`config.mk`:
```
export PLATFORM = ihp-sg13g2
export DESIGN_NAME = mem_port_arbiter
export DESIGN_NICKNAME = d
export VERILOG_FILES = /design/src/rtl/mem_port_arbiter_pkg.sv /design/src/rtl/mem_port_arbiter_rr_arbiter2.sv /design/src/rtl/mem_port_arbiter.sv
export SDC_FILE = /design/constraint.sdc
export NUM_CORES = 1
export LEC_CHECK = 0
export BUFFER_PORTS_ARGS = -buffer_cell sg13g2_buf_2
export CORE_UTILIZATION = 46
export DETAILED_ROUTE_END_ITERATION = 12
export PLACE_DENSITY = 0.83
export SYNTH_ARGS = -nofsm -noshare
export SYNTH_HDL_FRONTEND = slang
export SYNTH_SLANG_ARGS = --single-unit
```
`constraint.sdc`:
```
create_clock -name clk -period 1.7 [get_ports clk]
set_input_delay 0.17 -clock clk [delete_from_list [all_inputs] [get_ports clk]]
set_output_delay 0.17 -clock clk [all_outputs]
set_load 0.01 [all_outputs]
```
`src/rtl/mem_port_arbiter_pkg.sv`:
```
`timescale 1ns/1ps
`default_nettype none
// ============================================================================
// Module   : mem_port_arbiter_pkg
// Purpose  : Shared state encodings, owner IDs and counter width for the
//            unified memory port arbiter.
// Revision : 1.0 - initial release
// ============================================================================
package mem_port_arbiter_pkg;

  // Arbiter FSM: idle (grant possible) or waiting for read data
  typedef enum logic [0:0] {
    S_ARB_IDLE    = 1'b0,
    S_ARB_RD_WAIT = 1'b1
  } arb_state_t;

  // Requester identifiers, also used as the last_owner / owner encoding
  localparam logic ARB_OWNER_M0 = 1'b0;
  localparam logic ARB_OWNER_M1 = 1'b1;

  // Width of the read-latency down-counter (RD_LAT-1 never exceeds 3)
  localparam int ARB_RD_CNT_W = 3;

endpackage
`default_nettype wire

```
`src/rtl/mem_port_arbiter_rr_arbiter2.sv`:
```
`timescale 1ns/1ps
`default_nettype none
// ============================================================================
// Module   : rr_arbiter2
// Purpose  : Combinational two-way winner select. Single requester wins
//            outright; on a tie either M0 (fixed priority) or the master that
//            did not win last time (round robin). Holds no state.
// Revision : 1.0 - initial release
// ============================================================================
module rr_arbiter2
  import mem_port_arbiter_pkg::*;
#(
  parameter int FIXED_PRIO = 0
) (
  input  logic i_req0,
  input  logic i_req1,
  input  logic i_last_owner,
  output logic o_valid,
  output logic o_winner
);

  // Winner select: ties resolved by priority mode, otherwise the lone requester
  always_comb begin
    o_valid  = i_req0 | i_req1;
    o_winner = ARB_OWNER_M0;
    if (i_req0 && i_req1) begin
      o_winner = (FIXED_PRIO != 0) ? ARB_OWNER_M0 : ~i_last_owner;
    end else if (i_req1) begin
      o_winner = ARB_OWNER_M1;
    end
  end

endmodule
`default_nettype wire

```
`src/rtl/mem_port_arbiter.sv`:
```
`timescale 1ns/1ps
`default_nettype none
// ============================================================================
// Module   : mem_port_arbiter
// Purpose  : Shares one non-pipelined unified memory port between the CPU
//            port (M0) and a loader/DMA port (M1). Writes complete in the
//            grant cycle; reads hold the port for RD_LAT cycles and the read
//            data is passed straight through to the owning master.
// Revision : 1.0 - initial release
// ============================================================================
module mem_port_arbiter
  import mem_port_arbiter_pkg::*;
#(
  parameter int N          = 32,
  parameter int RD_LAT     = 1,
  parameter int FIXED_PRIO = 0
) (
  input  logic         clk,
  input  logic         rst,
  input  logic         m0_req,
  input  logic         m0_we,
  input  logic [N-1:0] m0_addr,
  input  logic [N-1:0] m0_wdata,
  output logic         m0_gnt,
  output logic         m0_rvalid,
  output logic [N-1:0] m0_rdata,
  input  logic         m1_req,
  input  logic         m1_we,
  input  logic [N-1:0] m1_addr,
  input  logic [N-1:0] m1_wdata,
  output logic         m1_gnt,
  output logic         m1_rvalid,
  output logic [N-1:0] m1_rdata,
  output logic [N-1:0] mem_addr,
  output logic [N-1:0] mem_wr_data,
  output logic         mem_wr_ena,
  input  logic [N-1:0] mem_rd_data,
  output logic [31:0]  conflict_count
);

  localparam logic [ARB_RD_CNT_W-1:0] c_RD_CNT_INIT = ARB_RD_CNT_W'(RD_LAT - 1);

  if ((RD_LAT < 1) || (RD_LAT > 4)) begin : g_bad_rd_lat
    $error("mem_port_arbiter: RD_LAT=%0d outside legal range 1..4", RD_LAT);
  end

  arb_state_t                r_state;
  arb_state_t                w_next_state;
  logic [ARB_RD_CNT_W-1:0]   r_rd_cnt;
  logic                      r_owner;
  logic                      r_last_owner;
  logic [N-1:0]              r_rd_addr;
  logic [31:0]               r_conflict_count;

  logic                      w_req_any;
  logic                      w_winner;
  logic                      w_grant;
  logic                      w_win_we;
  logic [N-1:0]              w_win_addr;
  logic [N-1:0]              w_win_wdata;

  rr_arbiter2 #(
    .FIXED_PRIO (FIXED_PRIO)
  ) u_rr_arbiter2 (
    .i_req0       (m0_req),
    .i_req1       (m1_req),
    .i_last_owner (r_last_owner),
    .o_valid      (w_req_any),
    .o_winner     (w_winner)
  );

  assign w_win_we    = (w_winner == ARB_OWNER_M1) ? m1_we    : m0_we;
  assign w_win_addr  = (w_winner == ARB_OWNER_M1) ? m1_addr  : m0_addr;
  assign w_win_wdata = (w_winner == ARB_OWNER_M1) ? m1_wdata : m0_wdata;
  assign conflict_count = r_conflict_count;

  // FSM state register
  always_ff @(posedge clk or negedge rst) begin
    if (!rst) r_state <= S_ARB_IDLE;
    else      r_state <= w_next_state;
  end

  // Next state and port outputs; everything is forced quiet while reset is low
  always_comb begin
    w_next_state = r_state;
    w_grant      = 1'b0;
    m0_gnt       = 1'b0;
    m1_gnt       = 1'b0;
    m0_rvalid    = 1'b0;
    m1_rvalid    = 1'b0;
    m0_rdata     = '0;
    m1_rdata     = '0;
    mem_addr     = '0;
    mem_wr_data  = '0;
    mem_wr_ena   = 1'b0;
    if (rst) begin
      case (r_state)
        S_ARB_IDLE: begin
          if (w_req_any) begin
            w_grant     = 1'b1;
            m0_gnt      = (w_winner == ARB_OWNER_M0);
            m1_gnt      = (w_winner == ARB_OWNER_M1);
            mem_addr    = w_win_addr;
            mem_wr_data = w_win_wdata;
            mem_wr_ena  = w_win_we;
            if (!w_win_we) w_next_state = S_ARB_RD_WAIT;
          end
        end
        S_ARB_RD_WAIT: begin
          mem_addr = r_rd_addr;
          if (r_rd_cnt == '0) begin
            w_next_state = S_ARB_IDLE;
            if (r_owner == ARB_OWNER_M0) begin
              m0_rvalid = 1'b1;
              m0_rdata  = mem_rd_data;
            end else begin
              m1_rvalid = 1'b1;
              m1_rdata  = mem_rd_data;
            end
          end
        end
        default: w_next_state = S_ARB_IDLE;
      endcase
    end
  end

  // Ownership, held read address and read-latency countdown
  always_ff @(posedge clk or negedge rst) begin
    if (!rst) begin
      r_rd_cnt     <= '0;
      r_owner      <= ARB_OWNER_M0;
      r_last_owner <= ARB_OWNER_M1;
      r_rd_addr    <= '0;
    end else if (w_grant) begin
      r_owner      <= w_winner;
      r_last_owner <= w_winner;
      if (!w_win_we) begin
        r_rd_cnt  <= c_RD_CNT_INIT;
        r_rd_addr <= w_win_addr;
      end
    end else if ((r_state == S_ARB_RD_WAIT) && (r_rd_cnt != '0)) begin
      r_rd_cnt <= r_rd_cnt - 1'b1;
    end
  end

  // Count idle cycles in which both masters contend; wraps naturally
  always_ff @(posedge clk or negedge rst) begin
    if (!rst) begin
      r_conflict_count <= '0;
    end else if ((r_state == S_ARB_IDLE) && m0_req && m1_req) begin
      r_conflict_count <= r_conflict_count + 32'd1;
    end
  end

endmodule
`default_nettype wire

```
; After elaboration in Yosys (flattened, before gate mapping)
; Cells that the tools add are included.
[word_totals]
ff_bits = 70
in_bits = 166
wordCells = 69
[classes]
n_addsub = 2
n_eq_ne = 1
muxes = 46
bitwise_logic = 5
reduce_logical = 9
[ops]
columns = op, count
row1 = $mux 32, 15
row2 = $pmux 32 s2, 1
row3 = $add 32x1->32 const B, 1
row4 = $mux 1, 26
row5 = $mux 3, 3
row6 = $logic_and 1x1->1, 4
row7 = $not 1->1, 4
row8 = $reduce_and 2->1, 2
row9 = $logic_not 3->1, 1
row10 = $reduce_bool 3->1, 1
row11 = $sub 3x1->3 const B, 1
row12 = $ne 2x2->1 const B, 1
row13 = $pmux 1 s2, 1
row14 = $reduce_bool 2->1, 1
row15 = $or 1x1->1, 1

; Logic depth before layout (Yosys ltp)
; Gate-level depths: netlist of run 1.
[logic_depth]
word_depth = 6
mapped_depth = 8

; Hierarchy
; A second synthesis of run 1 with hierarchy kept.
[hier_totals]
hier_cells = 593
hier_area_um2 = 8199.3
[by_module_without_submodules]
columns = module, instances, cells_each, area_each_um2, seq_area_each_um2
row1 = mem_port_arbiter, 1, 590, 8175.7, 3429.2
row2 = rr_arbiter2, 1, 3, 23.6, 0.0

; Least setup slack after synthesis of run 1
; No wires, ideal clock.
[synth_path]
kind = register to register
start = register r_conflict_count[6], in the netlist conflict_count[6]
end = register r_conflict_count[24], in the netlist conflict_count[24]
setup_time_ps = 124
arrival_ps = 1052
slack_ps = 524
stages_incl_launch_ff = 6
path_buffers = 1
cell_sequence = dfrbpq_1 -> buf_8 -> nand4_1 -> nor4_2 -> nand4_1 -> xnor2_1
[synth_via]
elab_chain_cells = 1
[synth_lines]
columns = item, line_no
row1 = start: declaration, mem_port_arbiter.sv:53  ; logic [31:0] r_conflict_count;
row2 = start signal: assignment, mem_port_arbiter.sv:151  ; r_conflict_count <= r_conflict_count + 32'd1;
row3 = $add 32x1->32, mem_port_arbiter.sv:151
; Every way passes these cells.
; A chain may end at the register's enable or synchronous reset.

; Worst setup path after layout of run 1
[layout_path]
start = register r_last_owner
end = output mem_addr[28]
[layout_via]
elab_chain_cells = 6
[layout_lines]
columns = item, line_no
row1 = start: declaration, mem_port_arbiter.sv:51  ; logic r_last_owner;
row2 = start signal: assignment, mem_port_arbiter.sv:136  ; r_last_owner <= w_winner;
row3 = $not 1->1, mem_port_arbiter_rr_arbiter2.sv:27  ; o_winner = (FIXED_PRIO != 0) ? ARB_OWNER_M0 : ~i_last_owner;
row4 = $mux 1, mem_port_arbiter_rr_arbiter2.sv:26  ; if (i_req0 && i_req1) begin
row5 = $mux 32, mem_port_arbiter.sv:73  ; assign w_win_addr = (w_winner == ARB_OWNER_M1) ? m1_addr : m0_addr;
row6 = $mux 32, mem_port_arbiter.sv:99  ; if (w_req_any) begin
row7 = $pmux 32 s2, mem_port_arbiter.sv:97  ; case (r_state)
row8 = $mux 32, mem_port_arbiter.sv:96  ; if (rst) begin
row9 = end: declaration, mem_port_arbiter.sv:34  ; output logic [N-1:0] mem_addr,
; Every way passes these cells.

==> results of run 1 <==
-- synth_stat cells (all sizes together) --
cell and instances:
nand4 14, nor4 6, and2 72, nand2b 4
a21oi 35, inv 40, nand3b 2, xor2 6
dfrbpq 70, or4 1, xnor2 26, a21o 34
nand3 12, o21ai 67, or2 2, and3 34
nand2 76, mux2 32, nor2 2, nor3 6
and4 5, buf 48, nor2b 4
-- how the worst max path moves through the flow --
| stage | startpoint | end | depth (start not counted) | slack (ns) |
|---|---|---|---|---|
| finish | r_last_owner$_DFFE_PN1P_ | mem_addr[28] | 8 | 0.12 |
| global route | r_rd_cnt[1]$_DFFE_PN0P_ | m1_rdata[29] | 6 | 0.02 |
| CTS | r_state$_DFFE_PN0P_ | m0_rdata[30] | 7 | 0.002 |
| detailed placement | m1_req | conflict_count[22]$_DFFE_PN0P_ | 7 | 0.24 |
| global placement | m1_req | conflict_count[21]$_DFFE_PN0P_ | 7 | 0.28 |
| floorplan | conflict_count[6]$_DFFE_PN0P_ | conflict_count[24]$_DFFE_PN0P_ | 5 | 0.52 |
-- cell families after synthesis --
logic type	share of synthesized area (%)
and+or+nand+nor	26.0
AOI/OAI and AO/OA	15.6
buffers and inverters	6.93
DFF	39.5
xor gates and xnor gates	5.34
muxes	6.68
-- repair_timing --
action,CTS,global route
setup buffers,0,0
hold buffers,0,0
endpoints found under the hold margin,0,0
setup endpoints to repair,31,82
resized for setup,3,22
cloned,0,0
-- per-layer routing --
metal	routed length [µm]	vias up	GRT usage [%]	part of all wire, %
Metal5	0	-	0	0
Metal4	1030	0	0.336	4.0
Metal3	11600	147	17.5	45
Metal1	-	2832	-	-
Metal2	13400	2348	28.2	52
-- metrics by stage --
stage               cells  hold slack (ns)
finish                983           0.0638
global route          983           0.0463
CTS                   983           0.0603
detailed placement    956            0.271
global placement      956            0.268
floorplan             598            0.267
-- state kept, by name, indices dropped and copies added, names as in the netlist --
| signal | cells |
|---|---|
| r_last_owner | 1 |
| r_state | 1 |
| r_owner | 1 |
| conflict_count | 32 |
| r_rd_cnt | 3 |
| r_rd_addr | 32 |
-- area by class of cell --
| cell class | count | area [µm²] |
|---|---|---|
| fill | 891 | 5660 |
| inverter | 40 | 218 |
| timing repair buffer | 406 | 3660 |
| sequential | 70 | 3430 |
| clock buffer | 17 | 392 |
| multi-input combinational | 440 | 4690 |
| clock inverter | 10 | 54.4 |
-- power by group --
group	internal, mW	switching, mW
clock	0.726	0.463
sequential	2.84	0.188
combinational	0.724	0.650
==> flow_summary_export.csv, run 1 <==
group,metric,value,unit
sta,worst_pin_slew,0.379,ns
synthesis,avgSynthCellArea,14.5,µm²
sta,fin_tns_setup,0,ns
worst_setup_path,cpPeakStageDelay,0.19,ns
flow_run,cap_violations,0,
worst_setup_path,path_buf_inv,4,
synthesis,netlist_top_cells_area,"dfrbpq_1 39%, and2_1 7.5%, o21ai_1 7.0%",
grt,grt_max_degree,17,
synthesis,synth_fp_nets,764,
worst_setup_path,worst-endpoint-required,1.53,ns
worst_setup_path,start_kind,"flip-flop",
drt,drt-initial-drc-count,352,
synthesis,ys_ff_latch,70,
cts,numCtsBuffers,17,
drt,wl_per_cell,26.4,µm
synthesis,synth_cell_types,26,
worst_setup_path,worst_ep_arrival_time,1.41,ns
sta,drv_fanout,1,
floorplanning,initial_utilization,48.0,%
placed_design,dp_hpwl,22.0,mm
drt,vias,5327,
sta,fin_crit_sh,93.1,%
worst_setup_path,rrSetupSlack,0.29,ns
finish,final_common_cell,"buf_2",
floorplanning,rows,35,
floorplanning,fp.dieW,172,µm
drt,via_per_inst,5.42,
synthesis,syn_inst,598,
worst_setup_path,critPathSlowestCell,"dfrbpq_1",
grt,grt.total_usage,11.2,%
power,p_total,5.59,mW
synthesis,synth_warnings,1,
finish,drive_gt1_share,38.6,%
worst_setup_path,crit_top_cell,"buf_2",
grt,antenna_found_initial,0,
worst_hold_path,holdCritPathClass,"input pin to asynchronous set/reset pin",
cts,cts.sinks,70,
worst_setup_path,cp_cell_sequence,"nand2b_2, nand2_2, buf_4, buf_2, buf_1, a21oi_1, o21ai_1, buf_2",
sta,fin_ws,0.117,ns
cts,cts.reportedPaths.clkPinSlew,0.03,ns
finish,most-common-layout-cells,"344 x buf_2, 75 x nand2_1, 71 x and2_1",
sta,hold_violations,0,
power,power.density,449,nW/µm²
drt,drc,0,
floorplanning,core_area,18100,µm²
floorplanning,ios,331,
cts,htreeDepth,4,
worst_setup_path,reg2reg_from,"conflict_count[6]$_DFFE_PN0P_",
placed_design,post-place-ws,0.236,ns
finish,syn2layout_area_growth,43.2,%
sta,setup_viol,0,
worst_setup_path,reg2reg_to,"conflict_count[26]$_DFFE_PN0P_",
floorplanning,dieArea,29700,µm²
floorplanning,taps,0,
sta,maxSlewHeadroom,84.9,%
placed_design,gp_congestion,0.628,
outcome,status,"complete, but fails checks",
drt,drt-total-wl,26.0,mm
drt,dr.pass1.iters,4,
power,p_leak,448,nW
synthesis,netlist_area,8690,µm²
cts,cts.path.max_buffers,2,
worst_setup_path,crit_fanout,8,
finish,final_cell_area,12400,µm²
sta,fin_crit,1.58,ns
finish,final_core_util,68.7,%
synthesis,synth_top_cell_by_area,"dfrbpq_1",
floorplanning,die_h,172,µm
cts,cts_tree,"built",
sta,timing.fmax,632,MHz
grt,first_global_vias,5520,
drt,postRouteAntennaNets,0,
worst_setup_path,end_kind,"primary output",
cts,clk_latency,0.33,ns
worst_setup_path,worst_r2r_path_depth,4,
sta,finClkSkew,0.00361,ns
finish,nets,1141,
synthesis,synth_top_area_share,39.5,%
grt,grt_pass1_wl,38.1,mm
cts,cts_root_buf,"buf_4",
synthesis,seq_area_frac_synth,39.5,%
grt,overflow,0,
worst_setup_path,crit_type,"flip-flop to primary output",
finish,diodes,0,
power,vdd_drop_max,8.03,mV
placed_design,placed_cell_area,11900,µm²
sta,grt_setup_unrepaired,"no",
worst_setup_path,cp_top_family,"buffers and inverters",
sta,final_max_slew_viol_count,0,
outcome,violations,"max-fanout violations",
placed_design,io_buffers,330,
Note: power is estimated with default switching activity, not from simulation.
==> run 2, diff against run 1 <==
MAX_ROUTING_LAYER = Metal4   (was unset)
==> run 2 against run 1 <==
The run still ends with max-fanout violations unresolved. Sequential cell count unchanged. Largest cell class unchanged. Hold slack lost 0.0011 ns. Critical endpoint unchanged. Maximum frequency is 0.16% lower. Critical path type unchanged. Highest routed layer unchanged. Sequential share of layout area down 0.055 points. Power about the same.
==> flow_summary_export.csv, run 2 (synthesis results as in run 1) <==
group,metric,value,unit
finish,syn2layout_area_growth,43.4,%
placed_design,io_buffers,330,
cts,clk_latency,0.33,ns
worst_setup_path,crit_top_cell,"buf_2",
drt,drt-initial-drc-count,326,
flow_run,cap_violations,0,
finish,final_cell_area,12500,µm²
worst_setup_path,rrSetupSlack,0.26,ns
placed_design,post-place-ws,0.236,ns
worst_setup_path,critPathSlowestCell,"dfrbpq_1",
grt,grt.total_usage,15.6,%
finish,final_core_util,68.8,%
sta,fin_tns_setup,0,ns
sta,hold_ws,0.0628,ns
floorplanning,taps,0,
grt,first_global_vias,5548,
worst_setup_path,start_kind,"flip-flop",
placed_design,gp_congestion,0.796,
cts,cts_hold_buf,0,
cts,numCtsBuffers,17,
worst_hold_path,holdCritPathClass,"input pin to asynchronous set/reset pin",
sta,drv_fanout,1,
finish,most-common-layout-cells,"345 x buf_2, 75 x nand2_1, 71 x and2_1",
power,p_leak,445,nW
worst_setup_path,end_kind,"primary output",
placed_design,dp_hpwl,22.0,mm
sta,timing.fmax,631,MHz
floorplanning,dieArea,29700,µm²
grt,overflow,0,
finish,drive_gt1_share,38.3,%
cts,cts_tree,"built",
finish,diodes,0,
sta,finClkSkew,0.00521,ns
floorplanning,die_h,172,µm
worst_setup_path,cp_cell_sequence,"nand2b_2, nand2_2, buf_4, buf_2, buf_1, a21oi_1, o21ai_1, buf_2",
floorplanning,initial_utilization,48.0,%
cts,cts.reportedPaths.clkPinSlew,0.03,ns
drt,vias,5409,
sta,fin_ws,0.115,ns
sta,maxSlewHeadroom,85.2,%
power,p_total,5.59,mW
drt,drt-total-wl,26.1,mm
floorplanning,ios,331,
worst_setup_path,path_buf_inv,4,
cts,htreeDepth,4,
floorplanning,core_area,18100,µm²
cts,cts.path.max_buffers,2,
worst_setup_path,cpPeakStageDelay,0.19,ns
cts,cts_root_buf,"buf_4",
worst_setup_path,worst-endpoint-required,1.53,ns
sta,hold_violations,0,
power,power.density,449,nW/µm²
cts,cts.sinks,70,
worst_setup_path,crit_type,"flip-flop to primary output",
drt,drc,0,
floorplanning,fp.dieW,172,µm
drt,postRouteAntennaNets,0,
worst_setup_path,worst_ep_arrival_time,1.42,ns
sta,final_max_slew_viol_count,0,
worst_setup_path,cp_top_family,"buffers and inverters",
drt,via_per_inst,5.49,
power,vdd_drop_max,8.03,mV
worst_setup_path,crit_fanout,8,
drt,dr.pass1.iters,4,
drt,wl_per_cell,26.5,µm
grt,grt_max_degree,17,
floorplanning,rows,35,
grt,grt_pass1_wl,38.1,mm
placed_design,placed_cell_area,11900,µm²
finish,nets,1144,
sta,worst_pin_slew,0.372,ns
grt,antenna_found_initial,0,
sta,fin_crit,1.59,ns
sta,fin_crit_sh,93.2,%
placed_design,dp.cells,956,
outcome,status,"complete, but fails checks",
outcome,violations,"max-fanout violations",
sta,grt_setup_unrepaired,"no",
sta,setup_viol,0,
finish,final_common_cell,"buf_2",
finish,final_cell_count_no_fill,986,
run 2: path summary, 6_finish.rpt:
kind                                           startpoint                             end  depth (start not counted)
setup / recovery                 r_last_owner$_DFFE_PN1P_                    mem_addr[28]                          8
hold / removal                                        rst             r_owner$_DFFE_PN0P_                          1
max in group asynchronous                             rst  conflict_count[21]$_DFFE_PN0P_                          5
min in group clk                                   m0_req   conflict_count[1]$_DFFE_PN0P_                          3
hold reg to reg            conflict_count[31]$_DFFE_PN0P_  conflict_count[31]$_DFFE_PN0P_                          1
setup reg to reg                      r_state$_DFFE_PN0P_  conflict_count[22]$_DFFE_PN0P_                          6
run 2: power by group:
group	internal (mW)	switching (mW)	total, mW
sequential	2.84	0.186	3.02
combinational	0.726	0.652	1.38
clock	0.725	0.465	1.19
total	4.29	1.30	5.59
run 2: what timing repair did:
action	CTS	global route
resized for setup	3	21
setup endpoints to repair	31	83
endpoints found under the hold margin	0	0
gates cloned	0	0
setup buffers	0	3
pin swaps	0	0
run 2: layout make-up:
type | instances | area (µm²)
Multi-Input combinational cell | 440 | 4690
Clock buffer | 17 | 392
Timing Repair Buffer | 409 | 3680
Clock inverter | 10 | 54.4
Sequential cell | 70 | 3430
Fill cell | 895 | 5640
Inverter | 40 | 218
run 2: worst reg2reg max path: stages (launching register included):
cell	delay, ns
dfrbpq_1	0.24
nand3b_1	0.25
nor4_2	0.29
buf_2	0.20
buf_1	0.11
nand3_1	0.12
xnor2_1	0.12
run 2: routing by layer:
| metal | track usage [%] | wire [µm] | vias to the layer above |
|---|---|---|---|
| Metal4 | 0.336 | 1050 | 0 |
| Metal5 | - | 0 | - |
| Metal2 | 28.4 | 13400 | 2414 |
| Metal1 | - | - | 2838 |
| Metal3 | 17.4 | 11700 | 157 |
